**src/rtl/hdmi_period_scheduler.sv**
```systemverilog
// hdmi_period_scheduler: raster timing and TMDS period sequencer for an HDMI transmitter.
// Ports:
//   clk_pixel_i        pixel clock, the only clock
//   reset_i            synchronous active-high reset
//   packet_pending_i   packet assembler has a packet ready
//   cx_o / cy_o        current column / line
//   video_active_o     current pixel is active video
//   mode_o             0 control, 1 video, 2 video guard, 3 island, 4 island guard
//   ctl_o              {CTL3,CTL2,CTL1,CTL0} preamble bits
//   hsync_o / vsync_o  sync levels
//   packet_start_o     pulse on first cycle of each packet body
//   packet_pos_o       cycle index within packet body, 0 outside island data
module hdmi_period_scheduler #(
    parameter int FRAME_WIDTH   = 800,
    parameter int FRAME_HEIGHT  = 525,
    parameter int SCREEN_WIDTH  = 640,
    parameter int SCREEN_HEIGHT = 480,
    parameter int HSYNC_START   = 656,
    parameter int HSYNC_LEN     = 96,
    parameter int VSYNC_START   = 490,
    parameter int VSYNC_LEN     = 2,
    parameter bit SYNC_POL      = 1'b0,
    parameter int ISLAND_START  = 644,
    parameter int MAX_PACKETS   = 2
) (
    input  logic                            clk_pixel_i,
    input  logic                            reset_i,
    input  logic                            packet_pending_i,
    output logic [$clog2(FRAME_WIDTH)-1:0]  cx_o,
    output logic [$clog2(FRAME_HEIGHT)-1:0] cy_o,
    output logic                            video_active_o,
    output logic [2:0]                      mode_o,
    output logic [3:0]                      ctl_o,
    output logic                            hsync_o,
    output logic                            vsync_o,
    output logic                            packet_start_o,
    output logic [4:0]                      packet_pos_o
);
    localparam int CW = $clog2(FRAME_WIDTH);
    localparam int RW = $clog2(FRAME_HEIGHT);

    if (ISLAND_START < SCREEN_WIDTH + 4 ||
        ISLAND_START + 24 + 32 * MAX_PACKETS > FRAME_WIDTH - 10 ||
        MAX_PACKETS < 1 || MAX_PACKETS > 18) begin : g_illegal
        $error("hdmi_period_scheduler: illegal island/frame parameters");
    end

    localparam logic [CW-1:0] FW_M1  = CW'(FRAME_WIDTH - 1);
    localparam logic [CW-1:0] FW_M2  = CW'(FRAME_WIDTH - 2);
    localparam logic [CW-1:0] FW_M3  = CW'(FRAME_WIDTH - 3);
    localparam logic [CW-1:0] FW_M10 = CW'(FRAME_WIDTH - 10);
    localparam logic [CW-1:0] SW_C   = CW'(SCREEN_WIDTH);
    localparam logic [CW-1:0] HS_B   = CW'(HSYNC_START);
    localparam logic [CW-1:0] HS_E   = CW'(HSYNC_START + HSYNC_LEN);
    localparam logic [CW-1:0] IS_M1  = CW'(ISLAND_START - 1);
    localparam logic [RW-1:0] FH_M1  = RW'(FRAME_HEIGHT - 1);
    localparam logic [RW-1:0] SH_C   = RW'(SCREEN_HEIGHT);
    localparam logic [RW-1:0] SH_M1  = RW'(SCREEN_HEIGHT - 1);
    localparam logic [RW-1:0] VS_B   = RW'(VSYNC_START);
    localparam logic [RW-1:0] VS_E   = RW'(VSYNC_START + VSYNC_LEN);
    localparam logic [4:0]    MAXP_C = 5'(MAX_PACKETS);

    typedef enum logic [2:0] {S_IDLE, S_PRE, S_LGUARD, S_PACKET, S_TGUARD} state_t;

    state_t        state_q, state_d;
    logic [4:0]    pos_q, pos_d;
    logic [4:0]    npk_q, npk_d;
    logic [CW-1:0] cx_q, cx_d;
    logic [RW-1:0] cy_q, cy_d;
    logic          va_q, va_d;
    logic [2:0]    mode_q, mode_d;
    logic [3:0]    ctl_q, ctl_d;
    logic          hs_q, hs_d;
    logic          vs_q, vs_d;
    logic          ps_q, ps_d;
    logic [4:0]    pp_q, pp_d;
    logic          next_act, vid_pre, vid_grd;

    // Island sequencer runs on the current pixel; its next state describes the next pixel.
    always_comb begin
        state_d = state_q;
        pos_d   = pos_q + 5'd1;
        npk_d   = npk_q;
        case (state_q)
            S_IDLE: begin
                pos_d = '0;
                npk_d = '0;
                if (cx_q == IS_M1 && packet_pending_i) state_d = S_PRE;
            end
            S_PRE: begin
                if (pos_q == 5'd7) begin
                    state_d = S_LGUARD;
                    pos_d   = '0;
                end
            end
            S_LGUARD: begin
                if (pos_q == 5'd1) begin
                    state_d = S_PACKET;
                    pos_d   = '0;
                    npk_d   = npk_q + 5'd1;
                end
            end
            S_PACKET: begin
                if (pos_q == 5'd31) begin
                    pos_d = '0;
                    if (packet_pending_i && npk_q < MAXP_C) npk_d = npk_q + 5'd1;
                    else state_d = S_TGUARD;
                end
            end
            S_TGUARD: begin
                if (pos_q == 5'd1) begin
                    state_d = S_IDLE;
                    pos_d   = '0;
                end
            end
            default: state_d = S_IDLE;
        endcase
    end

    // Outputs are computed for the next pixel so every registered output lines up with cx/cy.
    always_comb begin
        cx_d     = (cx_q == FW_M1) ? '0 : cx_q + 1'b1;
        cy_d     = (cx_q != FW_M1) ? cy_q : (cy_q == FH_M1) ? '0 : cy_q + 1'b1;
        next_act = (cy_d < SH_M1) || (cy_d == FH_M1);
        vid_pre  = next_act && cx_d >= FW_M10 && cx_d <= FW_M3;
        vid_grd  = next_act && cx_d >= FW_M2;
        va_d     = (cx_d < SW_C) && (cy_d < SH_C);
        mode_d   = va_d ? 3'd1 :
                   vid_grd ? 3'd2 :
                   (state_d == S_PACKET) ? 3'd3 :
                   (state_d == S_LGUARD || state_d == S_TGUARD) ? 3'd4 : 3'd0;
        ctl_d    = vid_pre ? 4'b0001 : (state_d == S_PRE) ? 4'b0101 : 4'b0000;
        hs_d     = (cx_d >= HS_B && cx_d < HS_E) ? SYNC_POL : ~SYNC_POL;
        vs_d     = (cy_d >= VS_B && cy_d < VS_E) ? SYNC_POL : ~SYNC_POL;
        ps_d     = (state_d == S_PACKET) && (pos_d == 5'd0);
        pp_d     = (state_d == S_PACKET) ? pos_d : 5'd0;
    end

    always_ff @(posedge clk_pixel_i) begin
        if (reset_i) begin
            state_q <= S_IDLE;
            pos_q   <= '0;
            npk_q   <= '0;
            cx_q    <= '0;
            cy_q    <= FH_M1;
            va_q    <= 1'b0;
            mode_q  <= 3'd0;
            ctl_q   <= 4'd0;
            hs_q    <= ~SYNC_POL;
            vs_q    <= ~SYNC_POL;
            ps_q    <= 1'b0;
            pp_q    <= '0;
        end else begin
            state_q <= state_d;
            pos_q   <= pos_d;
            npk_q   <= npk_d;
            cx_q    <= cx_d;
            cy_q    <= cy_d;
            va_q    <= va_d;
            mode_q  <= mode_d;
            ctl_q   <= ctl_d;
            hs_q    <= hs_d;
            vs_q    <= vs_d;
            ps_q    <= ps_d;
            pp_q    <= pp_d;
        end
    end

    assign cx_o           = cx_q;
    assign cy_o           = cy_q;
    assign video_active_o = va_q;
    assign mode_o         = mode_q;
    assign ctl_o          = ctl_q;
    assign hsync_o        = hs_q;
    assign vsync_o        = vs_q;
    assign packet_start_o = ps_q;
    assign packet_pos_o   = pp_q;
endmodule
```
**config.mk**
```make
export PLATFORM = asap7
export DESIGN_NAME = hdmi_period_scheduler
export DESIGN_NICKNAME = d
export VERILOG_FILES = /design/src/rtl/hdmi_period_scheduler.sv
export SDC_FILE = /design/constraint.sdc
export NUM_CORES = 1
export LEC_CHECK = 0
export ABC_AREA = 1
export BUFFER_PORTS_ARGS = -buffer_cell BUFx2_ASAP7_75t_R
export CORE_ASPECT_RATIO = 1.75
export CORE_MARGIN = 1
export CORE_UTILIZATION = 55
export CORNER = TC
export DETAILED_ROUTE_END_ITERATION = 16
export HOLD_SLACK_MARGIN = 15.0
export PLACE_DENSITY = 0.82
export SYNTH_ARGS = -nofsm -noshare
export SYNTH_HDL_FRONTEND = slang
export SYNTH_SLANG_ARGS = --single-unit
```
**constraint.sdc**
```tcl
# times in ps, capacitances in fF
create_clock -name clk_pixel_i -period 370 [get_ports clk_pixel_i]
set_input_delay 74 -clock clk_pixel_i [delete_from_list [all_inputs] [get_ports clk_pixel_i]]
set_output_delay 74 -clock clk_pixel_i [all_outputs]
set_load 2 [all_outputs]
```
### Yosys cells after proc, flatten, opt, wreduce, memory -nomap -nowiden

Index checks and enable logic that the tools add are counted.

| word-level totals | value |
|---|---|
| register bits after elaboration | 48 |
| bits in latches | 0 |
| RAM bits | 0 |
| bits in read-only memories | 0 |
| input port bits | 3 |
| output and inout bits | 36 |
| logic and storage cells | 96 |
| memories | 0 |

| operators by class | value |
|---|---|
| add/sub/neg operators | 4 |
| multipliers | 0 |
| div/mod/pow operators | 0 |
| magnitude comparators | 11 |
| eq/ne operators | 19 |
| shift-type cells | 0 |
| multiplexer cells | 26 |
| bitwise logic cells | 1 |
| reductions and logical operators | 20 |

Operators with widths:

| cell | number |
|---|---|
| $eq 10x10->1 const B | 4 |
| $ge 10x10->1 const B | 3 |
| $lt 10x9->1 const B | 3 |
| $mux 10 | 3 |
| $mux 5 | 6 |
| $mux 3 | 8 |
| $add 10x1->10 const B | 2 |
| $lt 10x10->1 const B | 2 |
| $pmux 5 s4 | 1 |
| $pmux 3 s5 | 1 |
| $pmux 5 s3 | 1 |
| $eq 3x2->1 const B | 4 |
| $add 5x1->5 const B | 2 |
| $ge 10x9->1 const B | 1 |
| $le 10x10->1 const B | 1 |
| $ne 10x10->1 const B | 1 |
| $logic_and 1x1->1 | 9 |
| $reduce_or 2->1 | 4 |
| $eq 3x1->1 const B | 2 |
| $eq 3x3->1 const B | 2 |
| $ne 2x2->1 const B | 3 |
| $eq 5x1->1 const B | 1 |
| $eq 5x3->1 const B | 1 |
| $eq 5x5->1 const B | 1 |
| other kinds (10) | 15 |

### Longest topological paths before layout

Gate-level depths: netlist of run 1.

| logic depth | value |
|---|---|
| depth after elaboration | 11 |
| depth in mapped cells | 13 |
| mapped depth without buffers | 12 |

### Least setup slack after synthesis of run 1

No wires, ideal clock.

| path | value |
|---|---|
| kind | reg-to-reg |
| start point | reg cx_q[4] (netlist: cx_o[4]) |
| end point | reg ctl_q[2] (netlist: ctl_o[2]) |
| setup time | 14.8 ps |
| data arrival time | 322.9 ps |
| data required time | 355.2 ps |
| setup slack | 32.3 ps |
| cell stages (with the launch flop) | 13 |
| buffers on the path | 0 |
| clock period less this slack | 337.7 ps |
| cell sequence | DFFHQNx1 -> INVx6 -> NAND2x2 -> NOR2x2 -> NAND3x2 -> NAND2x1 -> INVx1 -> NOR2x2 -> NAND2x1 -> NOR2x1 -> AND3x2 -> OAI21x1 -> AND2x4 |

| on the way | value |
|---|---|
| word-level cells in the longest chain between the ends | 7 |
| elaborated cells between the ends (all ways) | 19 |
| those cells by class | 1 x add/sub; 3 x order compare; 5 x eq/ne; 5 x mux; 5 x reduce/logical |

Ends and longest elaborated chain:

| element | RTL line | source |
|---|---|---|
| start, declared | 68 | `logic [CW-1:0] cx_q, cx_d;` |
| start signal, assigned | 144 | `cx_q <= '0;` |
| start signal, assigned | 157 | `cx_q <= cx_d;` |
| parallel branches: the longest is 7 deep, another holds $add 10x1->10 | -- |  |
| end signal, assigned | 161 | `ctl_q <= ctl_d;` |
| end, declared | 72 | `logic [3:0] ctl_q, ctl_d;` |

Several ways; the timed one is not identified.
A chain may end at the register's enable or synchronous reset.

### Final worst setup path of run 1

Same ends and word-level chain as after synthesis.

==> results of run 1 <==
[power groups by stage]
| stage | logic [mW] | registers (mW) | clock network (mW) |
|---|---|---|---|
| after floorplan | 0.00757 | 0.158 | 0 |
| final | 0.00915 | 0.151 | 0.0902 |
| after global placement | 0.00921 | 0.158 | 0 |
| after CTS | 0.00926 | 0.151 | 0.0910 |
| after detailed placement | 0.00921 | 0.158 | 0 |
| after global routing | 0.00970 | 0.151 | 0.0948 |
[flip-flops by register name, indices dropped and copies added, names as in the netlist]
name	flops
ctl_o	2
cx_o	10
cy_o	10
hsync_o	1
mode_o	3
npk_q	5
packet_pos_o	5
packet_start_o	1
pos_q	5
state_q	3
video_active_o	1
vsync_o	1
[layer usage]
layer  share of wire  GRT usage  up-vias
M7                 0          0        -
M6                 0          0        0
M5             0.028     0.0249        0
M4             0.061     0.0229       22
M3              0.58      0.193      102
M2              0.33      0.132     1567
M1                 -          -     1286
[worst max-delay path: stages (launching register included)]
cell and delay, ps:
DFFHQNx1 84, INVx6 20, NAND2x2 12, NOR2x2 17
NAND3x2 14, BUFx3 32, NAND2x1 19, OAI21x1 20
NAND2x1 32, NOR2x1 26, AND3x2 27, OAI21x1 18
AND2x4 23
[path summary, 6_finish.rpt]
| kind | from | depth (start not counted) | to | slack, ps |
|---|---|---|---|---|
| hold reg to reg | npk_q[2]$_SDFFE_PP0P_ | 2 | npk_q[2]$_SDFFE_PP0P_ | 71 |
| setup / recovery | cx_o[4]$_SDFF_PP0_ | 12 | ctl_o[2]$_SDFF_PP0_ | 11 |
| setup reg to reg | cx_o[4]$_SDFF_PP0_ | 12 | ctl_o[2]$_SDFF_PP0_ | 11 |
| hold / removal | reset_i | 3 | npk_q[4]$_SDFFE_PP0P_ | 61 |
[cell type report]
type	count	area (µm²)	share of cell area
clock buffers	6	0.714	0.0139
clock inverters	2	0.175	0.00341
inverters	78	3.56	0.0694
multi-input cells	256	26.9	0.525
flip-flops and latches	47	13.7	0.267
well taps	88	2.57	0.0500
tie cells	2	0.0875	0.00171
repair buffers	46	3.56	0.0694
[metrics by stage]
step	setup WS (ps)	cells	utilization
5_1_grt	1.56	525	0.634
3_3_place_gp	22.3	517	0.623
6_report	10.9	525	0.634
4_1_cts	15.2	525	0.634
3_5_place_dp	16.9	517	0.623
2_1_floorplan	32.3	392	-
[cell families after synthesis]
logic type      Yosys count
flops                    47
simple gates            191
xor+xnor                 12
buf+inv                  87
other cells               1
compound gates           53
[cells in the final DEF (no fill, tap or decap), drive strengths merged, types with 7 or more instances in the layout]
cell / netlist / routed
NAND2: 62 / 62
DFFHQN: 47 / 47
NAND3: 11 / 11
NOR2: 45 / 45
AND2: 33 / 33
AO21: 7 / 7
OAI21: 23 / 23
NOR3: 9 / 9
INV: 78 / 80
BUF: 9 / 52
AOI21: 12 / 12
OA21: 9 / 9
XOR2: 12 / 12
OR3: 11 / 11
AND3: 11 / 11
==> impl_metrics.py, run 1 <==
metrics = {
    "run_status": {
        "run_status": "complete, no violations",
    },
    "detailed_routing": {
        "drtPass1Iterations": 3,
        "routed_wire_length_per_instance_um": 1.44,
        "detailroute.wirelength.m3_um": 440,
        "drt_first_iter_violations": 52,
        "route.antenna.remaining_nets": 0,
        "avgViaCountPerCell": 5.67,
        "m4_wire_length_um": 46,
        "drc_violation_count_after_routing": 0,
        "vias": 2977,
        "wl_m2_um": 246,
        "wirelength_um": 754,
    },
    "synthesis": {
        "synth_ff_type": "DFFHQNx1",
        "synth.top_cells.by_area": "DFFHQNx1 (30%), NAND2x1 (11%), NOR2x1 (7.6%), INVx1 (7.0%), AND2x2 (6.2%)",
        "synth.ff_latch_count": 47,
        "combinational_family_with_the_most_area_after_synthesis": "simple AND/OR/NAND/NOR gates",
        "post_synth_instance_area_um2": 45.1,
        "most_used_standard_cell_by_instance_count_after_synthesis": "INVx1",
        "yosys-top-cells-count": "INVx1 (72), NAND2x1 (58), DFFHQNx1 (47)",
        "ys_async_sr_fraction": 0,
        "postSynthCellCount": 391,
        "synth.lib_cells_used.distinct": 31,
        "synthDominantAreaCellType": "DFFHQNx1",
        "synth_compound_area_frac": 0.130,
        "yosys.area_share.adder": 0,
        "synthXorXnorAreaFrac": 0.0427,
        "synth_simple_gate_area_frac": 0.424,
        "synth-seq-area-share": 0.304,
        "synthesized_area_per_cell_um2": 0.115,
        "ys.warnings.count": 1,
        "synth_top_area_frac": 0.304,
    },
    "pwr": {
        "pwr_density_cell_mw_per_mm2": 4890,
        "design_power_total_mw": 0.251,
        "power_frac_seq": 0.603,
        "net_switching_power_mw": 0.0582,
        "pwr-share-comb": 0.037,
        "irDropWorstVdd_v": 0.00190,
        "switching_part_of_the_total": 0.232,
        "clockPowerShare": 0.360,
        "power.static_leakage_nw": 51.0,
        "internal-power_mw": 0.192,
    },
    "floorplan": {
        "dieWidth_um": 8.84,
        "design.core.area_um2": 80.8,
        "start_util": 0.558,
        "floorplan.die_area_um2": 124,
        "die_height_um": 14.0,
        "ioPinCount": 39,
        "placement_rows": 44,
    },
    "clock_tree": {
        "tritoncts": "done",
        "cts-buffers-inserted": 5,
        "ctsRootBufferMaster": "BUFx4",
        "clock_sink_count": 47,
        "worst_skew_pair.late_latency_ps": 59,
        "postCtsResizedCells": 0,
        "cts-root-to-sink-buffers": 2,
        "holdBufCountCts": 0,
        "clkTransAtPathRegs_ps": 28,
        "cts_htree_levels": 2,
        "count_of_buffers_added_by_post_cts_timing_repair_for_setup": 0,
    },
    "sta": {
        "final_critical_path_required_period_ps": 359,
        "timing.final.setup_violations": 0,
        "hold_viol_final": 0,
        "worst_clock_skew_ps": 3.91,
        "final_min_period_over_clock_period": 0.971,
        "timing.hold.ws_ps": 61.3,
        "fin_tns_setup_ps": 0,
        "worst_slew_pin_slew_ps": 86.6,
        "finalMaxSlewViolations": 0,
        "rsz_0062_raised_after_global_routing": "no",
        "slew_headroom": 0.729,
        "fmax_mhz": 2780,
    },
    "setup_path": {
        "path_max_fanout": 9,
        "endpoint_kind": "flip-flop",
        "critPathArrivalTime_ps": 407,
        "path_class": "flip-flop to flip-flop",
        "worstSetupStartpointType": "flip-flop",
        "data_required_critical_path_ps": 418,
    },
    "global_routing": {
        "first_global_vias": 3034,
        "grtUsageTotal": 0.0786,
        "grt_pass1_wl_um": 1260,
        "overflow": 0,
        "grt_max_degree": 16,
    },
    "cells_and_area": {
        "post_route_cells_drive_above_1_share": 0.295,
        "nFillCells": 455,
        "flow.area_growth_from_synthesis_pct": 13.8,
        "final_nets": 439,
        "stdcell_area_um2": 51.3,
        "antenna-diode-count": 0,
    },
    "hold_path": {
        "hold_class": "primary input to flip-flop",
    },
    "place": {
        "gpl.final_weighted_congestion": 0.553,
        "place_area_um2": 50.4,
        "port-buffer-count": 36,
        "detailed_place_hpwl_um": 632,
    },
    "flow_run": {
        "cap_viol_max_count": 0,
    },
}
(Power assumes the default switching activity.)
==> run 2, diff against run 1 <==
BUFFER_PORTS_ARGS = -buffer_cell BUFx4_ASAP7_75t_R   (was -buffer_cell BUFx2_ASAP7_75t_R)
SKIP_LAST_GASP = 1   (was not set)
clock period = 440 ps   (was 370 ps; I/O delays follow)
==> run 2 against run 1 <==
Global-route usage is 0.083 points higher. Design area is 1.4% higher. Critical path depth stayed put. Clock power is 25% higher. Setup slack better by 44 ps.
==> impl_metrics.py, run 2 (synthesized netlist as in run 1, its figures left out) <==
metrics = {
    "clock_tree": {
        "count_of_buffers_added_by_post_cts_timing_repair_for_setup": 0,
        "postCtsResizedCells": 0,
        "cts_htree_levels": 2,
        "tritoncts": "done",
        "cts-buffers-inserted": 5,
        "ctsRootBufferMaster": "BUFx4",
        "holdBufCountCts": 0,
        "cts-root-to-sink-buffers": 2,
        "clkTransAtPathRegs_ps": 27,
        "clock_sink_count": 47,
        "worst_skew_pair.late_latency_ps": 59,
    },
    "flow_run": {
        "cap_viol_max_count": 0,
    },
    "detailed_routing": {
        "drc_violation_count_after_routing": 0,
        "drtPass1Iterations": 3,
        "routed_wire_length_per_instance_um": 1.47,
        "avgViaCountPerCell": 5.78,
        "route.antenna.remaining_nets": 0,
        "wirelength_um": 756,
        "drt_first_iter_violations": 46,
        "vias": 2978,
    },
    "setup_path": {
        "endpoint_kind": "flip-flop",
        "critPathArrivalTime_ps": 434,
        "cp_cell_sequence": "INVx6 > NAND2x2 > NOR2x2 > NAND3x2 > NAND2x1 > INVx1 > NOR2x2 > NAND2x1 > NOR2x1 > AND3x2 > OAI21x1 > AND2x4",
        "r2r.worst_path.cells": 12,
        "worstSetupStartpointType": "flip-flop",
        "timing.rr.start": "cx_o[4]$_SDFF_PP0_",
        "path_max_fanout": 18,
        "cell_with_the_biggest_individual_delay_on_the_critical_path": "DFFHQNx1",
        "critical_path.max_stage_delay_ps": 86,
        "path_class": "flip-flop to flip-flop",
        "reg2reg_setup_slack_ps": 55,
        "rr_endpoint": "ctl_o[2]$_SDFF_PP0_",
        "data_required_critical_path_ps": 489,
    },
    "sta": {
        "timing.final.setup_violations": 0,
        "fin_tns_setup_ps": 0,
        "fmax_mhz": 2600,
        "hold_viol_final": 0,
        "slew_headroom": 0.641,
        "worst_slew_pin_slew_ps": 115,
        "final_critical_path_required_period_ps": 385,
        "finalMaxSlewViolations": 0,
        "rsz_0062_raised_after_global_routing": "no",
        "final_min_period_over_clock_period": 0.875,
        "worst_clock_skew_ps": 3.92,
    },
    "cells_and_area": {
        "final_nets": 429,
        "post_route_cells_drive_above_1_share": 0.279,
        "flow.area_growth_from_synthesis_pct": 15.4,
        "fin_cells": 515,
        "layout.cells.most_common": "INVx1",
        "antenna-diode-count": 0,
        "layout.cells.most_common_list": "INVx1 (72), NAND2x1 (58), DFFHQNx1 (47), BUFx4 (41), NOR2x1 (39)",
    },
    "pwr": {
        "net_switching_power_mw": 0.0510,
        "pwr_density_cell_mw_per_mm2": 4760,
        "power_frac_seq": 0.513,
        "irDropWorstVdd_v": 0.00214,
        "switching_part_of_the_total": 0.206,
        "pwr-share-comb": 0.032,
        "clockPowerShare": 0.455,
        "internal-power_mw": 0.197,
        "power.static_leakage_nw": 53.4,
    },
    "global_routing": {
        "grt_max_degree": 27,
        "first_global_vias": 3000,
        "grt_pass1_wl_um": 1270,
        "overflow": 0,
        "grtUsageTotal": 0.0794,
    },
    "hold_path": {
        "hold_class": "primary input to flip-flop",
        "min_from": "reset_i",
        "hold-path-cell-count": 2,
        "timing.hold.worst_endpoint": "npk_q[3]$_SDFFE_PP0P_",
    },
    "floorplan": {
        "ioPinCount": 39,
        "floorplan.die_area_um2": 124,
        "placement_rows": 44,
        "dieWidth_um": 8.84,
        "design.core.area_um2": 80.8,
        "die_height_um": 14.0,
        "start_util": 0.558,
    },
    "place": {
        "detailed_place_hpwl_um": 623,
        "placedCellCount": 507,
        "port-buffer-count": 36,
        "gpl.final_weighted_congestion": 0.543,
    },
    "run_status": {
        "run_status": "complete, no violations",
    },
}
-- run 2: area by class of cell --
class / instances / area [µm²]
fill: 461 / 28.8
multi-input combinational: 256 / 26.9
sequential: 47 / 13.7
timing repair buffer: 36 / 3.67
inverter: 78 / 3.56
tap: 88 / 2.57
clock buffer: 7 / 1.39
clock inverter: 1 / 0.117
tie: 2 / 0.0875
-- run 2: routing by layer --
metal | part of all wire | track usage | vias up | wire (µm)
M7 | 0 | 0 | - | 0
M6 | 0 | 0 | 0 | 0
M5 | 0.024 | 0.0239 | 0 | 18
M4 | 0.063 | 0.0222 | 23 | 48
M3 | 0.60 | 0.195 | 108 | 450
M2 | 0.31 | 0.136 | 1581 | 238
M1 | - | - | 1266 | -
-- run 2: how the worst max path moves through the flow --
stage | start | end | slack (ps) | cells past startpoint
after global placement | cx_o[4]$_SDFF_PP0_ | ctl_o[0]$_SDFF_PP0_ | 67 | 11
final | cx_o[4]$_SDFF_PP0_ | ctl_o[2]$_SDFF_PP0_ | 55 | 12
after CTS | cx_o[4]$_SDFF_PP0_ | ctl_o[2]$_SDFF_PP0_ | 55 | 12
after detailed placement | cx_o[4]$_SDFF_PP0_ | ctl_o[2]$_SDFF_PP0_ | 59 | 12
after global routing | cx_o[4]$_SDFF_PP0_ | ctl_o[0]$_SDFF_PP0_ | 42 | 11
after floorplan | cx_o[4]$_SDFF_PP0_ | ctl_o[2]$_SDFF_PP0_ | 102 | 12
-- run 2: stage by stage --
stage                     setup slack [ps]  area, µm²  power, mW  utilization  hold slack [ps]
after CTS                             55.2       52.0      0.250        0.643             59.7
after floorplan                        102       45.1      0.139            -             65.5
after global routing                  42.2       52.0      0.254        0.643             59.6
after global placement                67.3       50.5      0.141        0.625             68.9
final                                 55.1       52.0      0.248        0.643             61.5
after detailed placement              58.5       50.5      0.141        0.625             69.5
-- run 2: power by group through the flow --
stage / clock network (mW) / registers, mW / logic, mW
2_1_floorplan: 0 / 0.133 / 0.00638
3_3_place_gp: 0 / 0.133 / 0.00786
3_5_place_dp: 0 / 0.133 / 0.00791
4_1_cts: 0.114 / 0.127 / 0.00797
5_1_grt: 0.118 / 0.127 / 0.00836
6_report: 0.113 / 0.127 / 0.00791
-- run 2: critical path: cells and delay by family, from the launching register on --
| family | cells | cell delay, ps |
|---|---|---|
| compound gates | 1 | 18 |
| simple gates | 9 | 222 |
| flops | 1 | 86 |
| buf+inv | 2 | 45 |
==> run 3, diff against run 2 <==
BUFFER_PORTS_ARGS = not set   (was -buffer_cell BUFx4_ASAP7_75t_R)
DONT_BUFFER_PORTS = 1   (was not set)
PLACE_DENSITY = 0.78   (was 0.82)
==> run 3 against run 2 <==
Flip-flop and latch count unchanged. Clock power down 42%. Fmax down 1.6%. First-iteration DRC count down 35%. Setup slack worse by 6.1 ps. Critical path type unchanged. Global-route usage down 0.22 points. Largest cell class unchanged.
==> impl_metrics.py, run 3 (synthesized netlist as in run 1, its figures left out) <==
metrics = {
    "global_routing": {
        "grtUsageTotal": 0.0772,
        "grt_max_degree": 27,
        "grt_pass1_wl_um": 1210,
        "first_global_vias": 2827,
        "overflow": 0,
    },
    "sta": {
        "worst_slew_pin_slew_ps": 120,
        "worst_clock_skew_ps": 3.33,
        "slew_headroom": 0.625,
        "hold_viol_final": 0,
        "rsz_0062_raised_after_global_routing": "no",
        "fmax_mhz": 2560,
        "timing.final.setup_violations": 0,
        "timing.hold.ws_ps": 22.7,
        "final_critical_path_required_period_ps": 391,
        "finalMaxSlewViolations": 0,
        "final_min_period_over_clock_period": 0.889,
        "fin_tns_setup_ps": 0,
    },
    "cells_and_area": {
        "post_route_cells_drive_above_1_share": 0.214,
        "layout.cells.most_common": "INVx1",
        "stdcell_area_um2": 47.6,
        "final_nets": 394,
        "final_core_utilization": 0.589,
        "flow.area_growth_from_synthesis_pct": 5.69,
        "antenna-diode-count": 0,
        "layout.cells.most_common_list": "INVx1 (72), NAND2x1 (58), DFFHQNx1 (47), NOR2x1 (39), AND2x2 (32)",
    },
    "clock_tree": {
        "clkTransAtPathRegs_ps": 26,
        "postCtsResizedCells": 0,
        "clock_sink_count": 47,
        "cts_htree_levels": 2,
        "worst_skew_pair.late_latency_ps": 58,
        "ctsRootBufferMaster": "BUFx4",
        "cts-root-to-sink-buffers": 2,
        "cts-buffers-inserted": 5,
        "tritoncts": "done",
    },
    "detailed_routing": {
        "route.antenna.remaining_nets": 0,
        "m4_wire_length_um": 53,
        "wirelength_um": 727,
        "wl_m2_um": 234,
        "detailroute.wirelength.m3_um": 409,
        "avgViaCountPerCell": 5.87,
        "drtPass1Iterations": 3,
        "vias": 2816,
        "drc_violation_count_after_routing": 0,
        "drt_first_iter_violations": 30,
        "routed_wire_length_per_instance_um": 1.51,
    },
    "setup_path": {
        "worstSetupStartpointType": "flip-flop",
        "critical_path.max_stage_delay_ps": 86,
        "critPathTopFamily": "simple AND/OR/NAND/NOR gates",
        "cp_cell_sequence": "INVx6 > NAND2x2 > NOR2x2 > NAND3x2 > NAND2x1 > INVx1 > NOR2x2 > NAND2x1 > NOR2x1 > AND3x2 > OAI21x1 > AND2x4",
        "critPathArrivalTime_ps": 439,
        "critical_path_depth": 12,
        "path_class": "flip-flop to flip-flop",
        "critPathLaunch": "cx_o[4]$_SDFF_PP0_",
        "cell_with_the_biggest_individual_delay_on_the_critical_path": "DFFHQNx1",
        "endpoint_kind": "flip-flop",
        "timing.rr.start": "cx_o[4]$_SDFF_PP0_",
        "data_required_critical_path_ps": 487,
        "worstPathBufferInverterCount": 2,
        "r2r.worst_path.cells": 12,
        "path_max_fanout": 18,
    },
    "floorplan": {
        "placement_rows": 44,
        "die_height_um": 14.0,
        "floorplan.die_area_um2": 124,
        "design.core.area_um2": 80.8,
        "dieWidth_um": 8.84,
        "start_util": 0.558,
        "ioPinCount": 39,
    },
    "place": {
        "place_area_um2": 46.8,
        "detailed_place_hpwl_um": 598,
        "port-buffer-count": 0,
        "gpl.final_weighted_congestion": 0.553,
    },
    "pwr": {
        "switching_part_of_the_total": 0.230,
        "pwr_density_cell_mw_per_mm2": 4170,
        "internal-power_mw": 0.153,
        "net_switching_power_mw": 0.0458,
        "power.static_leakage_nw": 44.1,
        "clockPowerShare": 0.333,
        "power_frac_seq": 0.640,
        "irDropWorstVdd_v": 0.00137,
        "pwr-share-comb": 0.028,
    },
    "hold_path": {
        "hold-path-cell-count": 1,
        "hold_class": "primary input to flip-flop",
        "min_from": "reset_i",
    },
    "run_status": {
        "run_status": "complete, no violations",
    },
    "flow_run": {
        "cap_viol_max_count": 0,
    },
}
## run 3: changes by cell type in the layout (fill, tap and decap cells not counted)
cell,previous run,this run
BUFx4,41,5
BUFx2,0,2
BUFx24,2,0
INVx3,0,2
INVx6,2,1
## run 3: repair_timing
action | 4_1_cts | 5_1_grt
hold endpoints to repair | 0 | 2
hold buffers | 0 | 1
setup buffers | 0 | 0
## run 3: metrics by stage
step                std cells  power, mW  setup slack (ps)
floorplan                 392      0.139               102
global placement          471      0.138              63.9
global route              480      0.205              37.1
detailed placement        471      0.138              56.3
finish                    480      0.199              49.0
CTS                       479      0.200              53.8
## run 3: cell type report
type | instances | area [µm²]
Fill cell | 472 | 33.2
Multi-Input combinational cell | 256 | 26.9
Sequential cell | 47 | 13.7
Inverter | 78 | 3.56
Tap cell | 88 | 2.57
Clock buffer | 6 | 0.583
Clock inverter | 2 | 0.146
Tie cell | 2 | 0.0875
Timing Repair Buffer | 1 | 0.0729
## run 3: per-layer routing
layer,vias up,part of all wire,GRT usage
M1,1196,-,-
M2,1508,0.32,0.129
M3,85,0.56,0.180
M4,27,0.073,0.0283
M5,0,0.041,0.0324
M6,0,0,0
M7,-,0,0
## run 3: final timing paths
| kind | to | slack (ps) |
|---|---|---|
| setup / recovery | ctl_o[2]$_SDFF_PP0_ | 49 |
| hold / removal | cx_o[0]$_SDFF_PP0_ | 23 |
| setup reg to reg | ctl_o[2]$_SDFF_PP0_ | 49 |
| hold reg to reg | npk_q[2]$_SDFFE_PP0P_ | 69 |
## run 3: power groups by stage
stage               combinational [mW]  sequential, mW  clock (mW)
CTS                            0.00530           0.127      0.0677
global route                   0.00585           0.127      0.0718
detailed placement             0.00529           0.133           0
global placement               0.00526           0.133           0
finish                         0.00548           0.127      0.0661
floorplan                      0.00638           0.133           0
## run 3: worst reg2reg max path, delay by kind of cell (launching register included)
kind | cells | stage delay [ps]
AND/OR/NAND/NOR | 9 | 229
flip-flops | 1 | 86
buffers and inverters | 2 | 48
AO/OA/AOI/OAI | 1 | 19
